`src/rtl/uart_pkg.sv`:
```
// uart_pkg: shared types and constants for the UART transmit scheduler.
//   state_t   - scheduler FSM encoding (2 bits)
//   N_REQ_DEF - default number of byte producers
//   clog2()   - ceiling log2, usable in parameter defaults
package uart_pkg;

  typedef enum logic [1:0] {
    IDLE      = 2'd0,
    START     = 2'd1,
    WAIT_BUSY = 2'd2,
    WAIT_DONE = 2'd3
  } state_t;

  localparam int unsigned N_REQ_DEF = 4;

  // Smallest r with 2**r >= v (0 for v <= 1).
  function automatic int unsigned clog2(input int unsigned v);
    int unsigned r;
    int unsigned x;
    r = 0;
    x = 1;
    while (x < v) begin
      x = x << 1;
      r = r + 1;
    end
    return r;
  endfunction

endpackage

```
`src/rtl/uart_tx_sched_rr_arbiter.sv`:
```
// rr_arbiter: combinational round-robin pick among the requesters.
//   req   - pending-byte levels
//   ptr   - last served index; the search starts at ptr+1
//   lock  - a message is in progress; only owner may win
//   owner - current message owner
//   grant - one-hot winner (all zero when nothing is eligible)
//   idx   - binary index of the winner
module rr_arbiter
  import uart_pkg::*;
#(
  parameter int unsigned N_REQ = N_REQ_DEF,
  parameter int unsigned ID_W  = clog2(N_REQ)
) (
  input  logic [N_REQ-1:0] req,
  input  logic [ID_W-1:0]  ptr,
  input  logic             lock,
  input  logic [ID_W-1:0]  owner,
  output logic [N_REQ-1:0] grant,
  output logic [ID_W-1:0]  idx
);

  logic [N_REQ-1:0] elig;
  logic [ID_W-1:0]  cand;
  logic             found;

  // Walk ptr+1, ptr+2, ... wrapping; the first eligible requester wins.
  always_comb begin
    elig  = lock ? (req & (N_REQ'(1) << owner)) : req;
    grant = '0;
    idx   = '0;
    cand  = '0;
    found = 1'b0;
    for (int unsigned i = 1; i <= N_REQ; i++) begin
      cand = ID_W'((32'(ptr) + i) % N_REQ);
      if (!found && elig[cand]) begin
        found       = 1'b1;
        grant[cand] = 1'b1;
        idx         = cand;
      end
    end
  end

endmodule

```
`src/rtl/uart_tx_sched.sv`:
```
// uart_tx_sched: shares one UART transmitter among N_REQ byte producers.
// Arbitrates round-robin (with per-message lock), latches the winning byte,
// strobes the transmitter, gates the baud generator and detects a transmitter
// that never leaves ready after a start.
//   req/req_data/req_last - producer side; ack pulses when a byte is taken
//   tx_din/tx_start       - to tx.din / tx.tx_out_en
//   tx_ready              - from tx.ready (high = idle)
//   baud_en               - to baud_gen.ena
//   busy/owner            - status; err_timeout pulses on a stall
module uart_tx_sched
  import uart_pkg::*;
#(
  parameter int unsigned N_REQ   = N_REQ_DEF,
  parameter int unsigned ID_W    = clog2(N_REQ),
  parameter int unsigned TIMEOUT = 4095
) (
  input  logic               clk,
  input  logic               rst_n,
  input  logic [N_REQ-1:0]   req,
  input  logic [8*N_REQ-1:0] req_data,
  input  logic [N_REQ-1:0]   req_last,
  output logic [N_REQ-1:0]   ack,
  output logic [7:0]         tx_din,
  output logic               tx_start,
  input  logic               tx_ready,
  output logic               baud_en,
  output logic               busy,
  output logic [ID_W-1:0]    owner,
  output logic               err_timeout
);

  localparam int unsigned CNT_W = clog2(TIMEOUT + 1);

  state_t           state;
  logic [ID_W-1:0]  ptr;
  logic             locked;
  logic [CNT_W-1:0] cnt;
  logic [N_REQ-1:0] grant;
  logic [ID_W-1:0]  idx;

  rr_arbiter #(
    .N_REQ (N_REQ),
    .ID_W  (ID_W)
  ) u_arb (
    .req   (req),
    .ptr   (ptr),
    .lock  (locked),
    .owner (owner),
    .grant (grant),
    .idx   (idx)
  );

  // Scheduler FSM with all outputs registered; pulses default low each cycle.
  always_ff @(posedge clk or negedge rst_n) begin
    if (!rst_n) begin
      state       <= IDLE;
      ack         <= '0;
      tx_din      <= 8'h00;
      tx_start    <= 1'b0;
      baud_en     <= 1'b0;
      busy        <= 1'b0;
      owner       <= '0;
      err_timeout <= 1'b0;
      locked      <= 1'b0;
      ptr         <= ID_W'(N_REQ - 1);
      cnt         <= '0;
    end else begin
      ack         <= '0;
      tx_start    <= 1'b0;
      err_timeout <= 1'b0;
      case (state)
        IDLE: begin
          // An abandoned message releases the lock without granting this cycle.
          if (locked && !req[owner]) begin
            locked <= 1'b0;
          end else if (tx_ready && (grant != '0)) begin
            tx_din  <= req_data[{idx, 3'b000} +: 8];
            owner   <= idx;
            ack     <= grant;
            locked  <= ~req_last[idx];
            busy    <= 1'b1;
            baud_en <= 1'b1;
            state   <= START;
          end
        end
        START: begin
          tx_start <= 1'b1;
          cnt      <= '0;
          state    <= WAIT_BUSY;
        end
        WAIT_BUSY: begin
          if (!tx_ready) begin
            state <= WAIT_DONE;
          end else if (cnt >= CNT_W'(TIMEOUT - 1)) begin
            // Stall: give up on this byte and free the transmitter slot.
            err_timeout <= 1'b1;
            locked      <= 1'b0;
            ptr         <= owner;
            busy        <= 1'b0;
            baud_en     <= 1'b0;
            state       <= IDLE;
          end else begin
            cnt <= cnt + CNT_W'(1);
          end
        end
        WAIT_DONE: begin
          if (tx_ready) begin
            ptr     <= owner;
            busy    <= 1'b0;
            baud_en <= 1'b0;
            state   <= IDLE;
          end
        end
        default: state <= IDLE;
      endcase
    end
  end

endmodule

```
`config.mk`:
```
export PLATFORM = asap7
export DESIGN_NAME = uart_tx_sched
export DESIGN_NICKNAME = d
export VERILOG_FILES = /design/src/rtl/uart_pkg.sv /design/src/rtl/uart_tx_sched_rr_arbiter.sv /design/src/rtl/uart_tx_sched.sv
export SDC_FILE = /design/constraint.sdc
export NUM_CORES = 1
export LEC_CHECK = 0
export BUFFER_PORTS_ARGS = -buffer_cell BUFx2_ASAP7_75t_R
export CORE_AREA = 1.5 1.5 13.7 12.7
export CORNER = BC
export DETAILED_ROUTE_END_ITERATION = 16
export DIE_AREA = 0 0 15.2 14.2
export PLACE_DENSITY = 0.5
export SLEW_MARGIN = 40
export SYNTH_ARGS = -nofsm -noshare
export SYNTH_HDL_FRONTEND = slang
export SYNTH_HIERARCHICAL = 1
export SYNTH_MINIMUM_KEEP_SIZE = 0
export SYNTH_SLANG_ARGS = --single-unit
```
`constraint.sdc`:
```
# times in ps, capacitances in fF
create_clock -name clk -period 360 [get_ports clk]
set_input_delay 36 -clock clk [delete_from_list [all_inputs] [get_ports clk]]
set_output_delay 36 -clock clk [all_outputs]
set_load 2 [all_outputs]
```
`asap7_excerpts/config.mk`:
```
# Some lines of asap7/config.mk
# The design's config.mk overrides what is set with ?=.
export DONT_USE_CELLS          = *x1p*_ASAP7* *xp*_ASAP7*
export DONT_USE_CELLS          += SDF* ICG*
export IO_PLACER_H             ?= M4
export IO_PLACER_V             ?= M5
export MIN_ROUTING_LAYER       ?= M2
export MIN_CLK_ROUTING_LAYER   ?= M4
export MAX_ROUTING_LAYER       ?= M7
```
`asap7_excerpts/tech.lef`:
```
# Some lines of asap7/lef/asap7_tech_1x_201209.lef
LAYER M1
  TYPE ROUTING ;
  DIRECTION VERTICAL ;
  PITCH 0.036 ;
  WIDTH 0.018 ;
END M1
LAYER M2
  TYPE ROUTING ;
  DIRECTION HORIZONTAL ;
  WIDTH 0.018 ;
  PITCH 0.045 0.036 ;
END M2
LAYER M3
  TYPE ROUTING ;
  DIRECTION VERTICAL ;
  PITCH 0.036 ;
  WIDTH 0.018 ;
END M3
LAYER M4
  TYPE ROUTING ;
  DIRECTION HORIZONTAL ;
  PITCH 0.048 ;
  WIDTH 0.024 ;
END M4
LAYER M5
  TYPE ROUTING ;
  DIRECTION VERTICAL ;
  PITCH 0.048 ;
  WIDTH 0.024 ;
END M5
LAYER M6
  TYPE ROUTING ;
  DIRECTION HORIZONTAL ;
  PITCH 0.064 ;
  WIDTH 0.032 ;
END M6
LAYER M7
  TYPE ROUTING ;
  DIRECTION VERTICAL ;
  PITCH 0.064 ;
  WIDTH 0.032 ;
  TYPE ROUTING ;
  DIRECTION VERTICAL ;
END M7
# Some lines of asap7/lef/asap7sc7p5t_28_R_1x_220121a.lef
SITE asap7sc7p5t
  CLASS CORE ;
  SIZE 0.054 BY 0.270 ;
END asap7sc7p5t
```
`asap7_excerpts/setRC.tcl`:
```
# Some lines of asap7/setRC.tcl
# Resistance in kohm and capacitance in fF, per um of wire. Final timing uses extracted values instead.
set_layer_rc -layer M2 -resistance 4.62311E-02 -capacitance 1.84542E-01
set_layer_rc -layer M3 -resistance 3.63251E-02 -capacitance 1.53955E-01
set_layer_rc -layer M4 -resistance 2.03083E-02 -capacitance 1.89434E-01
set_layer_rc -layer M5 -resistance 1.93005E-02 -capacitance 1.71593E-01
set_layer_rc -layer M6 -resistance 1.18619E-02 -capacitance 1.76146E-01
set_layer_rc -layer M7 -resistance 1.25311E-02 -capacitance 1.47030E-01
set_wire_rc -signal -resistance 3.23151E-02 -capacitance 1.73323E-01
set_wire_rc -clock -resistance 5.13971E-02 -capacitance 1.44549E-01
```
`asap7_excerpts/cells.lib`:
```
/* Parts of the Liberty data used for synthesis and timing (excerpt, values as in the source). It
   holds, for a selection of cell families, the type with the most instances after synthesis (run
   1). It also covers part of the worst setup path after synthesis (run 1). Delay tables are given
   for some arcs of that path. The other tables are samples, cut to their first index points. Units
   and nominal conditions, the same in each file, are given once. Everything else is left out. */
/* asap7/lib/NLDM/asap7sc7p5t_AO_RVT_FF_nldm_211120.lib.gz */
library (asap7sc7p5t_AO_RVT_FF_nldm_211120) {
  delay_model : table_lookup;
  capacitive_load_unit (1,ff);
  leakage_power_unit : "1pW";
  time_unit : "1ps";
  voltage_unit : "1V";
  nom_temperature : 0;
  nom_voltage : 0.77;
  operating_conditions (PVT_0P77V_0C) {
    process : 1;
    temperature : 0;
    voltage : 0.77;
  }
  cell (AO21x1_ASAP7_75t_R) {
    area : 0.08748;
    leakage_power () {
      value : 82.0151;
    }
    pin (Y) {
      direction : output;
      function : "(A1 * A2) + (B)";
      max_capacitance : 46.08;
    }
    pin (A1) {
      direction : input;
      capacitance : 0.620008;
      rise_capacitance : 0.620008;
      fall_capacitance : 0.611597;
    }
    pin (A2) {
      direction : input;
      capacitance : 0.634173;
      rise_capacitance : 0.634173;
      fall_capacitance : 0.634001;
    }
    pin (B) {
      direction : input;
      capacitance : 0.634463;
      rise_capacitance : 0.626818;
      fall_capacitance : 0.634463;
    }
  }
}
/* asap7/lib/NLDM/asap7sc7p5t_INVBUF_RVT_FF_nldm_220122.lib.gz */
library (asap7sc7p5t_INVBUF_RVT_FF_nldm_211120) {
  lu_table_template (delay_template_7x7_x1) {
    variable_1 : input_net_transition;
    variable_2 : total_output_net_capacitance;
  }
  cell (INVx1_ASAP7_75t_R) {
    area : 0.04374;
    leakage_power () {
      value : 32.6162;
    }
    pin (Y) {
      direction : output;
      function : "!A";
      max_capacitance : 46.08;
      timing () {
        related_pin : "A";
        timing_sense : negative_unate;
        timing_type : combinational;
        cell_rise (delay_template_7x7_x1) {
          index_1 ("5, 10, 20, 40, 80, 160, 320");
          index_2 ("0.72, 1.44, 2.88, 5.76, 11.52, 23.04, 46.08");
          values ( \
            "5.14806, 7.10554, 10.9386, 18.4988, 33.611, 63.8098, 124.057", \
            "6.61307, 8.77241, 12.5882, 20.1878, 35.2695, 65.3812, 125.717", \
            "8.68634, 11.5546, 16.0743, 23.6779, 38.7117, 68.7532, 129.057", \
            "11.5826, 15.3862, 21.4407, 30.6086, 45.8807, 76.0423, 136.01", \
            "15.5679, 20.7902, 28.861, 41.2033, 59.6935, 89.9615, 149.886", \
            "21.3729, 28.3053, 39.0587, 55.8996, 80.5968, 117.616, 178.899", \
            "30.1036, 39.2435, 53.6985, 75.924, 109.691, 159.007, 233.942" \
          );
        }
      }
    }
    pin (A) {
      direction : input;
      capacitance : 0.683716;
      rise_capacitance : 0.683678;
      fall_capacitance : 0.683716;
    }
  }
}
/* asap7/lib/NLDM/asap7sc7p5t_OA_RVT_FF_nldm_211120.lib.gz */
library (asap7sc7p5t_OA_RVT_FF_nldm_211120) {
  lu_table_template (delay_template_7x7_x1) {
    variable_1 : input_net_transition;
    variable_2 : total_output_net_capacitance;
  }
  cell (OA211x2_ASAP7_75t_R) {
    area : 0.11664;
    leakage_power () {
      value : 109.87;
    }
    pin (Y) {
      direction : output;
      function : "(A1 * B * C) + (A2 * B * C)";
      max_capacitance : 92.16;
    }
    pin (A1) {
      direction : input;
      capacitance : 0.541166;
      rise_capacitance : 0.536639;
      fall_capacitance : 0.541166;
    }
    pin (A2) {
      direction : input;
      capacitance : 0.570419;
      rise_capacitance : 0.570067;
      fall_capacitance : 0.570419;
    }
    pin (B) {
      direction : input;
      capacitance : 0.437017;
      rise_capacitance : 0.437017;
      fall_capacitance : 0.430291;
    }
    pin (C) {
      direction : input;
      capacitance : 0.447261;
      rise_capacitance : 0.447261;
      fall_capacitance : 0.439142;
    }
  }
  cell (OA21x2_ASAP7_75t_R) {
    area : 0.10206;
    pin (Y) {
      direction : output;
      function : "(A1 * B) + (A2 * B)";
      max_capacitance : 92.16;
      timing () {
        related_pin : "A2";
        timing_sense : positive_unate;
        timing_type : combinational;
        cell_fall (delay_template_7x7_x1) {
          index_1 ("5, 10, 20, 40, 80, 160, 320");
          index_2 ("1.44, 2.88, 5.76, 11.52, 23.04, 46.08, 92.16");
          values ( \
            "16.8908, 19.3758, 23.4994, 30.7403, 44.3639, 71.1847, 124.669", \
            "18.2879, 20.7219, 24.8418, 32.0861, 45.7278, 72.5619, 126.048", \
            "21.2878, 23.7336, 27.8441, 35.063, 48.6815, 75.5031, 128.989", \
            "25.9783, 28.526, 32.736, 40.0696, 53.6931, 80.4713, 133.941", \
            "32.7493, 35.4234, 39.6951, 47.078, 60.8561, 87.7316, 141.215", \
            "42.1868, 45.1017, 49.6483, 57.189, 70.8879, 97.8209, 151.503", \
            "55.9443, 59.1944, 64.178, 72.1613, 86.1501, 112.922, 166.247" \
          );
        }
      }
    }
    pin (A1) {
      direction : input;
      capacitance : 0.618357;
      rise_capacitance : 0.61012;
      fall_capacitance : 0.618357;
    }
    pin (A2) {
      direction : input;
      capacitance : 0.64849;
      rise_capacitance : 0.64849;
      fall_capacitance : 0.648421;
    }
    pin (B) {
      direction : input;
      capacitance : 0.636321;
      rise_capacitance : 0.636321;
      fall_capacitance : 0.629252;
    }
  }
}
/* asap7/lib/NLDM/asap7sc7p5t_SIMPLE_RVT_FF_nldm_211120.lib.gz */
library (asap7sc7p5t_SIMPLE_RVT_FF_nldm_250407) {
  lu_table_template (delay_template_7x7) {
    variable_1 : input_net_transition;
    variable_2 : total_output_net_capacitance;
  }
  power_lut_template (power_template_7x7) {
    variable_1 : input_transition_time;
    variable_2 : total_output_net_capacitance;
  }
  cell (NAND2x1_ASAP7_75t_R) {
    area : 0.08748;
    cell_leakage_power : 73.0228;
    leakage_power () {
      value : 73.0228;
    }
    pin (Y) {
      direction : output;
      function : "(!A) + (!B)";
      max_capacitance : 46.08;
      internal_power () {
        related_pin : "B";
        rise_power (power_template_7x7) {
          index_1 ("5, 10, 20");
          index_2 ("0.72, 1.44");
          values ( \
            "0.258992, 0.283162", \
            "0.236216, 0.257186", \
            "0.228164, 0.240709" \
          );
        }
      }
    }
    pin (A) {
      direction : input;
      capacitance : 1.07898;
      rise_capacitance : 1.07898;
      fall_capacitance : 1.04531;
    }
    pin (B) {
      direction : input;
      capacitance : 1.08055;
      rise_capacitance : 1.07894;
      fall_capacitance : 1.08055;
    }
  }
  cell (OR3x1_ASAP7_75t_R) {
    area : 0.08748;
    pin (Y) {
      direction : output;
      function : "(A) + (B) + (C)";
      max_capacitance : 46.08;
      timing () {
        related_pin : "C";
        timing_sense : positive_unate;
        timing_type : combinational;
        cell_fall (delay_template_7x7) {
          index_1 ("5, 10, 20, 40, 80, 160, 320");
          index_2 ("0.72, 1.44, 2.88, 5.76, 11.52, 23.04, 46.08");
          values ( \
            "19.7481, 22.3152, 26.5745, 33.9556, 47.627, 74.3527, 127.546", \
            "20.6325, 23.1986, 27.4568, 34.8433, 48.5186, 75.2448, 128.466", \
            "22.3352, 24.8895, 29.1497, 36.5426, 50.231, 76.9363, 130.167", \
            "24.8863, 27.5249, 31.9081, 39.4055, 53.1461, 79.8719, 133.097", \
            "28.8688, 31.6153, 36.1276, 43.787, 57.6517, 84.5071, 137.781", \
            "35.5537, 38.5003, 43.2339, 51.0964, 65.1403, 92.0723, 145.468", \
            "46.9844, 50.262, 55.4162, 63.687, 78.1133, 105.19, 158.615" \
          );
        }
      }
    }
    pin (A) {
      direction : input;
      capacitance : 0.653695;
      rise_capacitance : 0.653695;
      fall_capacitance : 0.652467;
    }
    pin (B) {
      direction : input;
      capacitance : 0.613187;
      rise_capacitance : 0.60146;
      fall_capacitance : 0.613187;
    }
    pin (C) {
      direction : input;
      capacitance : 0.646268;
      rise_capacitance : 0.633163;
      fall_capacitance : 0.646268;
    }
  }
}
/* asap7/lib/NLDM/asap7sc7p5t_SEQ_RVT_FF_nldm_220123.lib */
library (asap7sc7p5t_SEQ_RVT_FF_nldm_220123) {
  power_lut_template (passive_power_template_7x1) {
    variable_1 : input_transition_time;
  }
  cell (DFFASRHQNx1_ASAP7_75t_R) {
    area : 0.37908;
    leakage_power () {
      value : 190.671;
    }
    pin (QN) {
      direction : output;
      function : "IQN";
      max_capacitance : 46.08;
    }
    pin (CLK) {
      direction : input;
      capacitance : 0.503152;
      rise_capacitance : 0.503152;
      fall_capacitance : 0.502958;
      internal_power () {
        when : "(!D * !RESETN * !SETN * !QN)";
        rise_power (passive_power_template_7x1) {
          index_1 ("5, 10, 20");
          values ( \
            "0.3345, 0.32966, 0.324972" \
          );
        }
      }
    }
    pin (D) {
      direction : input;
      capacitance : 0.623429;
      rise_capacitance : 0.623429;
      fall_capacitance : 0.620511;
    }
    pin (RESETN) {
      direction : input;
      capacitance : 0.802909;
      rise_capacitance : 0.802909;
      fall_capacitance : 0.800303;
    }
    pin (SETN) {
      direction : input;
      capacitance : 1.16446;
      rise_capacitance : 1.16211;
      fall_capacitance : 1.16446;
    }
    ff (IQN,IQNN) {
      clear : "!SETN";
      clocked_on : "CLK";
      next_state : "!D";
      preset : "!RESETN";
    }
  }
}
```
**The excerpt's cells in the synthesized netlist (run 1)**

Cells by type:

| cell type | number | total area (µm²) |
|---|---|---|
| INVx1 | 52 | 2.274 |
| DFFASRHQNx1 | 34 | 12.889 |
| NAND2x1 | 28 | 2.449 |
| OA211x2 | 21 | 2.449 |
| AO21x1 | 20 | 1.750 |
| OR3x1 | 13 | 1.137 |
| OA21x2 | 10 | 1.021 |
| types not in the excerpt (26) | 94 | 10.046 |
| total | 272 | 34.015 |

**Slew, load and delay along the worst setup path after synthesis (run 1)**

No wires, ideal clock.

- Kind: reg-to-reg
- Clock arrival at the launching flip-flop: 0.0 ps

Arcs:

| cell type | pins | edge in and out | slew at the input (ps) | fanout | output load (fF) | cell delay (ps) | arrival at the output (ps) |
|---|---|---|---|---|---|---|---|
| DFFASRHQNx1 | CLK->QN | rise->fall | 0.0 | 4 | 2.89 | 45.2 | 45.2 |
| INVx1 | A->Y | fall->rise | 26.9 | 7 | 7.90 | 31.7 | 76.9 |
| NOR2x1 | A->Y | rise->fall | 50.6 | 1 | 0.65 | 14.6 | 91.6 |
| OA21x2 | A2->Y | fall->fall | 16.0 | 6 | 4.30 | 24.5 | 116.1 |
| AO21x2 | B->Y | fall->fall | 15.1 | 3 | 2.80 | 22.8 | 138.9 |
| AOI22x1 | B1->Y | fall->rise | 11.5 | 1 | 0.57 | 10.5 | 149.4 |
| OA211x2 | A2->Y | rise->rise | 16.2 | 1 | 0.58 | 20.2 | 169.6 |
| BUFx2 | A->Y | rise->rise | 7.6 | 10 | 9.28 | 24.8 | 194.4 |
| BUFx2 | A->Y | rise->rise | 30.3 | 10 | 10.79 | 32.3 | 226.6 |
| NAND2x1 | B->Y | rise->fall | 35.0 | 1 | 0.43 | 7.4 | 234.0 |
| OA211x2 | B->Y | fall->fall | 10.1 | 1 | 0.65 | 25.6 | 259.7 |
| OR3x1 | C->Y | fall->fall | 9.2 | 1 | 1.38 | 22.8 | 282.5 |
| OAI21x1 | B->Y | fall->rise | 11.9 | 1 | 0.62 | 5.9 | 288.4 |

- Arrival time: 288.4 ps
- Data required time: 344.7 ps
- Path slack: 56.3 ps

==> impl_metrics.toml, run 1 <==
[outcome]
status = "finished, final reports clean"

[power]
power_leakage_nw = 20.4
power.total_mw = 0.806
p_seq_frac = 0.293
power_density_nw_per_um2 = 19000
combPwrFrac = 0.590
power.switching_mw = 0.359
clkPwrFrac = 0.117
ir_worst_vdd_v = 0.00279
p_int_mw = 0.447
swShare = 0.445

[critical_path]
worstReg2RegStart = "owner[1]$_DFFE_PN0P_"
start_kind = "flop"
critPathArrivalTime_ps = 345
crit_path_end_kind = "flop"
critPathMaxFanout = 12
reg2reg_depth = 12
regToRegEndpoint = "tx_din[6]$_DFFE_PN0P_"
worstPathRequired_ps = 390
r2r_setup_slack_ps = 46
worstSetupPathType = "reg2reg"

[clock_tree]
cts_tree = "built"
cts_root_buffer = "BUFx4"
cts_setup_buffers = 0
cts_hold_buf = 0
cts_resized = 0
insertion_delay_ps = 42
cts_sinks = 34
cts.htree.levels = 2
path_clk_slew_ps = 18
numCtsBuffers = 5
clockBufferDepth = 2

[floorplanning]
rows = 41
die_h_um = 14.2
die_area_sq_um = 216
io_pins = 61
core_area_sq_um = 135
start_util = 0.253
die_w_um = 15.2

[finish]
antennaDiodeCount = 0
final_nets = 408
fin_cells = 448
final_common_cell = "BUFx2"
drive_gt1_frac = 0.361
mostFrequentLayoutCells = "60 x BUFx2, 52 x INVx1, 34 x DFFASRHQNx1, 34 x TIEHIx1, 28 x NAND2x1"
area_growth_pct = 24.7

[global_routing]
grt_max_degree = 35
grt_pass1_vias = 2491
gr-total-overflow = 0
track_usage = 0.0428
grt_pass1_wl_um = 1200

[synthesis]
yosys.area.top_type_share = 0.379
synth-seq-cells = 34
ys_types = 33
synthFlopType = "DFFASRHQNx1"
ys_async_sr_fraction = 1.00
yosysSeqAreaShare = 0.379
ys_top_cells_by_area = "DFFASRHQNx1 38%, NAND2x1 7.2%, OA211x2 7.2%"
yosysWarnings = 33
synth_cells = 272
synth_largest_area_cell = "DFFASRHQNx1"
syn_area_per_cell_sq_um = 0.125
netlist_area_sq_um = 34.0

[sta]
finalHoldViolCount = 0
finalCritPeriodShare = 0.873
setup_violations = 0
max_freq_mhz = 3180
tns_ps = 0
tightestPinTransition_ps = 116
maxSlewViolCount = 0
rsz0062_at_grt = "no"
fin_worst_skew_ps = 2.25
maxSlewHeadroom = 0.636
fin_crit_ps = 314

[placement]
dp_hpwl_um = 594
gp_congestion = 0.498
portBuffers = 60
dp_cells = 440

[detailed_routing]
dr.pass1.iters = 2
initialDrtViolationCount = 46
dr_total_vias = 2610
avgViaCountPerCell = 5.83
drc = 0
ant_nets = 0
routed_wl_um = 733
avgRoutedWirePerCell_um = 1.64

[job]
maxCapViolCount = 0

[hold_path]
hold_class = "in2async"
==> cell usage after synthesis, types with 3 or more instances <==
cell type	count
DFFASRHQNx1	34
OA21x2	10
AOI21x1	7
AND2x2	11
INVx1	52
AO21x1	20
OR3x1	13
NOR2x1	8
OAI21x1	19
BUFx2	8
NAND2x2	3
AND3x1	5
OR4x1	5
OA211x2	21
OR2x2	3
OR5x1	3
NAND2x1	28
AO21x2	4
==> metal layers <==
layer,part of all wire,routed length (um),up-vias,GRT usage
M3,0.46,334,129,0.0805
M2,0.41,301,1388,0.0978
M4,0.094,69,35,0.0217
M1,-,-,1058,-
M7,0,0,-,0
M6,0,0,0,0
M5,0.037,27,0,0.00984
==> power groups by stage <==
stage          clock network (mW)  registers (mW)  logic [mW]
6_report                   0.0945           0.236       0.476
5_1_grt                     0.101           0.241       0.505
4_1_cts                    0.0963           0.237       0.482
3_5_place_dp                    0           0.240       0.482
3_3_place_gp                    0           0.241       0.481
2_1_floorplan                   0           0.232       0.412
==> worst max-delay path by stage <==
stage / from / endpoint / slack (ps) / cells past startpoint
final: owner[1]$_DFFE_PN0P_ / tx_din[6]$_DFFE_PN0P_ / 46 / 12
after global routing: owner[0]$_DFFE_PN0P_ / tx_din[5]$_DFFE_PN0P_ / 31 / 12
after CTS: owner[0]$_DFFE_PN0P_ / tx_din[6]$_DFFE_PN0P_ / 45 / 12
after detailed placement: owner[0]$_DFFE_PN0P_ / tx_din[6]$_DFFE_PN0P_ / 47 / 12
after global placement: owner[0]$_DFFE_PN0P_ / tx_din[1]$_DFFE_PN0P_ / 51 / 12
after floorplan: owner[1]$_DFFE_PN0P_ / tx_din[6]$_DFFE_PN0P_ / 56 / 12
==> stage by stage <==
step / hold WS (ps) / worst slack, ps / instance area [sq um] / util
2_1_floorplan: 10.2 / 56.3 / 35.5 / -
3_3_place_gp: 37.2 / 51.0 / 41.7 / 0.310
3_5_place_dp: 38.0 / 46.9 / 41.7 / 0.310
4_1_cts: 14.4 / 44.7 / 42.4 / 0.315
5_1_grt: 14.7 / 31.4 / 42.4 / 0.315
6_report: 10.9 / 45.7 / 42.4 / 0.315
==> layout make-up <==
cell class                      instances  area, sq um
Tap cell                               82         2.39
Sequential cell                        34         12.9
Inverter                               55         2.46
Multi-Input combinational cell        172         17.7
Clock inverter                          3        0.248
Tie cell                               34         1.49
Fill cell                             682         92.1
Timing Repair Buffer                   63         4.69
Clock buffer                            5        0.510
==> critical path: stages (launching register included) <==
cell and delay [ps]:
DFFASRHQNx1 51, INVx1 30, AND2x4 19, OA21x2 20, AO21x2 16, NAND2x1 6
OA211x2 27, OR4x1 29, NAND3x1 20, AO211x2 34, INVx1 13, BUFx3 23
OAI21x1 11
==> state kept, by name, summed over array words and instances, names as in the netlist <==
| signal | count |
|---|---|
| cnt | 12 |
| tx_din | 8 |
| ack | 4 |
| owner | 2 |
| ptr | 2 |
| state | 2 |
| busy | 1 |
| err_timeout | 1 |
| locked | 1 |
| tx_start | 1 |
==> logic make-up (layout without fill, tap and decap cells) <==
kind of cell	after synthesis	count (layout)	synth area share
AOI/OAI and AO/OA	87	87	0.284
buffers and inverters	65	126	0.0982
DFF	34	34	0.379
other	1	34	0.00129
and+or+nand+nor	85	85	0.237
No activity file was read; power rests on OpenSTA's default activity.
==> run 2, diff against run 1 <==
Settings changed: SYNTH_HIERARCHICAL 1 to unset, SYNTH_MINIMUM_KEEP_SIZE 0 to unset.
==> impl_metrics.toml, run 2 <==
[finish]
final_nets = 381
reg.largest.list = "cnt x12, tx_din x8, ack x4"
area_growth_pct = 21.3
drive_gt1_frac = 0.382
final_common_cell = "BUFx2"
mostFrequentLayoutCells = "60 x BUFx2, 36 x INVx1, 34 x DFFASRHQNx1, 34 x TIEHIx1, 20 x AO21x1"
finalInstanceArea_sq_um = 41.4
antennaDiodeCount = 0
largest_reg_flops = 12
top_register = "cnt"

[synthesis]
synth-seq-cells = 34
netlist_area_sq_um = 34.1
synth_largest_area_cell = "DFFASRHQNx1"
yosysWarnings = 1
synthSimpleGateAreaFrac = 0.213
synth_comb_area_leader = "compound AO/OA/AOI/OAI gates"
synthFlopType = "DFFASRHQNx1"
synth_compound_area_frac = 0.283
synth_fa_ha_area_frac = 0
yosys.area.top_type_share = 0.377
yosysSeqAreaShare = 0.377
ys_top_cells_by_area = "DFFASRHQNx1 38%, AO21x1 5.1%, OAI21x1 4.8%"
synth_common_cells = "36 x INVx1, 34 x DFFASRHQNx1, 20 x AO21x1"
ys_types = 37
post-synth-top-count-cell = "INVx1"
synth_cells = 254
syn_area_per_cell_sq_um = 0.134
ys_async_sr_fraction = 1.00
synth-xor-area-share = 0.0235

[sta]
fin_crit_ps = 279
setup_violations = 0
tns_ps = 0
maxSlewHeadroom = 0.627
rsz0062_at_grt = "no"
max_freq_mhz = 3580
maxSlewViolCount = 0
fin_worst_skew_ps = 2.52
tightestPinTransition_ps = 119
finalCritPeriodShare = 0.776
setup_ws_ps = 80.8
finalHoldViolCount = 0

[clock_tree]
cts_root_buffer = "BUFx4"
cts.htree.levels = 2
cts_sinks = 34
path_clk_slew_ps = 17
cts_tree = "built"
cts_resized = 0
insertion_delay_ps = 42
numCtsBuffers = 5
clockBufferDepth = 2
cts_setup_buffers = 0
cts_hold_buf = 0

[placement]
place_area_sq_um = 40.7
dpl_worst_slack_ps = 86.2
gp_congestion = 0.524
dp_hpwl_um = 640
portBuffers = 60

[detailed_routing]
avgRoutedWirePerCell_um = 2.00
wl_m3_um = 388
wl_m2_um = 344
routed_wl_um = 838
ant_nets = 0
dr_wl_m4_um = 62
initialDrtViolationCount = 77
dr_total_vias = 2656
top_layer_used = "M5"
dr.pass1.iters = 3
drc = 0
avgViaCountPerCell = 6.32

[critical_path]
worstPathRequired_ps = 389
worstSetupPathType = "reg2reg"
crit_top_cell = "OA211x2"
critPathMaxFanout = 24
critPathArrivalTime_ps = 308
slowest_delay_ps = 63
cp_cell_sequence = "AO21x2 -> OA211x2 -> AO221x1 -> AOI21x1 -> BUFx3 -> OR3x1 -> OA211x2 -> OA31x2"
start_kind = "flop"
cp_slowest_cell = "DFFASRHQNx1"
crit_path_end_kind = "flop"
crit_buf_inv = 1
crit_family = "compound AO/OA/AOI/OAI gates"

[power]
power_density_nw_per_um2 = 20100
ir_worst_vdd_v = 0.00473
power_leakage_nw = 19.5

[job]
maxCapViolCount = 0

[floorplanning]
io_pins = 61
rows = 41
start_util = 0.254
die_area_sq_um = 216
core_area_sq_um = 135
die_h_um = 14.2
die_w_um = 15.2

[global_routing]
grt_max_degree = 35
track_usage = 0.0476
grt_pass1_wl_um = 1290
grt_pass1_vias = 2537
gr-total-overflow = 0

[hold_path]
hold_class = "in2async"

[outcome]
status = "finished, final reports clean"
run 2: worst register-to-register path: stages, from the launching register on:
cell         delay, ps
DFFASRHQNx1         63
AO21x2              29
OA211x2             26
AO221x1             24
AOI21x1             22
BUFx3               37
OR3x1               25
OA211x2             20
OA31x2              20
run 2: cell type report:
class / instances / area (sq um)
Sequential cell: 34 / 12.9
Timing Repair Buffer: 61 / 4.46
Fill cell: 653 / 93.1
Clock buffer: 6 / 0.685
Tap cell: 82 / 2.39
Multi-Input combinational cell: 164 / 17.7
Inverter: 38 / 1.71
Clock inverter: 1 / 0.0729
Tie cell: 34 / 1.49
run 2: kinds of logic (layout without fill, tap and decap cells):
kind of cell	Yosys count	count (layout)
buffers and inverters	55	106
flip-flops	34	34
AO/OA/AOI/OAI	80	80
XOR/XNOR	5	5
AND/OR/NAND/NOR	79	79
other	1	34
run 2: final timing paths:
check                                     start                     to  slack (ps)  cells after the start
min in group clk                       tx_ready  err_timeout$_DFF_PN0_          13                      2
hold reg to reg                busy$_DFFE_PN0P_       busy$_DFFE_PN0P_          39                      1
setup reg to reg           owner[1]$_DFFE_PN0P_  tx_din[1]$_DFFE_PN0P_          81                      8
max in group asynchronous                 rst_n     ptr[1]$_DFFE_PN1P_         294                      1
hold / removal                            rst_n       ack[3]$_DFF_PN0_          13                      1
setup / recovery           owner[1]$_DFFE_PN0P_  tx_din[1]$_DFFE_PN0P_          81                      8
run 2: per-stage QoR:
| stage | power [mW] | instances | utilization | hold WS [ps] |
|---|---|---|---|---|
| after floorplan | 0.693 | 287 | - | 10.2 |
| after global placement | 0.738 | 413 | 0.302 | 40.7 |
| after detailed placement | 0.741 | 413 | 0.302 | 40.8 |
| after CTS | 0.838 | 420 | 0.308 | 12.3 |
| after global routing | 0.868 | 420 | 0.308 | 12.5 |
| final | 0.833 | 420 | 0.308 | 13.0 |
run 2: power by group:
| group | internal, mW | switching (mW) |
|---|---|---|
| Combinational | 0.239 | 0.265 |
| Sequential | 0.185 | 0.0473 |
| Clock | 0.0471 | 0.0490 |
| Total | 0.471 | 0.361 |
run 2: per-layer routing:
| layer | vias up | global-route usage |
|---|---|---|
| M5 | 0 | 0.0168 |
| M1 | 1008 | - |
| M4 | 46 | 0.0196 |
| M2 | 1469 | 0.106 |
| M6 | 0 | 0 |
| M7 | - | 0 |
| M3 | 133 | 0.0908 |
==> run 3, diff against run 2 <==
Clock period 360 ps to 260 ps, I/O delays scaled along.
==> impl_metrics.toml, run 3 (same netlist as run 2, synthesis figures left out) <==
[sta]
maxSlewHeadroom = 0.633
setup_ws_ps = 10.9
fin_worst_skew_ps = 2.15
setup_violations = 0
finalCritPeriodShare = 0.958
rsz0062_at_grt = "no"
tightestPinTransition_ps = 117
fin_crit_ps = 249
whs_ps = 1.71
max_freq_mhz = 4010
finalHoldViolCount = 0
maxSlewViolCount = 0
tns_ps = 0

[finish]
fin_cells = 437
mostFrequentLayoutCells = "60 x BUFx2, 36 x INVx1, 34 x DFFASRHQNx1, 34 x TIEHIx1, 20 x AO21x1"
final_util = 0.320
largest_reg_flops = 12
ff_latch_area_sq_um = 12.9
reg.largest.list = "cnt x12, tx_din x8, ack x4"
top_register = "cnt"
finalInstanceArea_sq_um = 43.0
final_common_cell = "BUFx2"
fillCellCount = 669
area_growth_pct = 26.0
antennaDiodeCount = 0
final_nets = 398
multi_input_area_sq_um = 17.7
drive_gt1_frac = 0.411

[critical_path]
critPathArrivalTime_ps = 277
cp_cell_sequence = "AO21x2 -> OA211x2 -> AO221x1 -> AOI21x1 -> BUFx6f -> OR3x1 -> AND4x1 -> AO221x1"
worstSetupPathType = "reg2reg"
crit_buf_inv = 1
cp_slowest_cell = "DFFASRHQNx1"
reg2reg_depth = 8
crit_family = "compound AO/OA/AOI/OAI gates"
crit_top_cell = "AO221x1"
r2r_setup_slack_ps = 11
slowest_delay_ps = 54
start_kind = "flop"
critPathMaxFanout = 23
worstReg2RegStart = "owner[0]$_DFFE_PN0P_"
crit_path_end_kind = "flop"
crit_start = "owner[0]$_DFFE_PN0P_"
regToRegEndpoint = "tx_din[0]$_DFFE_PN0P_"
worstPathRequired_ps = 288

[power]
power_density_nw_per_um2 = 27900
power_leakage_nw = 21.5
power.total_mw = 1.20
ir_worst_vdd_v = 0.00708

[detailed_routing]
routed_wl_um = 835
initialDrtViolationCount = 78
avgViaCountPerCell = 6.19
ant_nets = 0
dr.pass1.iters = 4
drc = 0
dr_total_vias = 2703
avgRoutedWirePerCell_um = 1.91

[clock_tree]
cts_sinks = 34
cts_tree = "built"
path_clk_slew_ps = 16
cts_setup_buffers = 0
cts_root_buffer = "BUFx4"
cts_hold_buf = 0
numCtsBuffers = 5
cts.htree.levels = 2
cts_resized = 0
clockBufferDepth = 2
insertion_delay_ps = 41

[floorplanning]
core_area_sq_um = 135
die_h_um = 14.2
die_w_um = 15.2
io_pins = 61
rows = 41
start_util = 0.254
die_area_sq_um = 216

[global_routing]
grt_pass1_wl_um = 1280
track_usage = 0.0471
grt_pass1_vias = 2510
gr-total-overflow = 0
grt_max_degree = 35

[placement]
dpl_worst_slack_ps = 16.2
place_area_sq_um = 42.3
dp_hpwl_um = 654
dp_cells = 430
portBuffers = 60
gp_congestion = 0.523

[outcome]
status = "finished, final reports clean"

[job]
maxCapViolCount = 0

[hold_path]
hold_class = "in2async"
## run 3: cell count changes in the layout (fill, tap and decap cells not counted), sizes merged
cell	delta
BUF	+17
## run 3: power by group
| part | total (mW) | leakage [nW] | switching [mW] | internal (mW) |
|---|---|---|---|---|
| Sequential | 0.306 | 3.74 | 0.0506 | 0.256 |
| Clock | 0.135 | 0.582 | 0.0695 | 0.0653 |
| Combinational | 0.761 | 17.1 | 0.390 | 0.371 |
| Total | 1.20 | 21.5 | 0.510 | 0.692 |
## run 3: per-layer routing
layer | wire, um | GRT usage | part of all wire
M7 | 0 | 0 | 0
M6 | 0 | 0 | 0
M5 | 42 | 0.0170 | 0.050
M4 | 66 | 0.0198 | 0.079
M3 | 385 | 0.0874 | 0.46
M2 | 340 | 0.107 | 0.41
## run 3: final cells by class
cell class	count	share of cell area
clock buffer	6	0.0159
clock inverter	1	0.00169
inverter	38	0.0396
multi-input combinational	164	0.412
sequential	34	0.300
tap	82	0.0556
tie	34	0.0346
timing repair buffer	78	0.141
## run 3: how the worst max path moves through the flow
stage                                  endpoint  slack, ps  cells after the start
after floorplan             cnt[10]$_DFFE_PN0P_          3                      8
after global placement    tx_din[2]$_DFFE_PN0P_         19                      8
after detailed placement  tx_din[0]$_DFFE_PN0P_         16                      8
after CTS                 tx_din[0]$_DFFE_PN0P_         13                      8
after global routing      tx_din[0]$_DFFE_PN0P_          6                      8
final                     tx_din[0]$_DFFE_PN0P_         11                      8
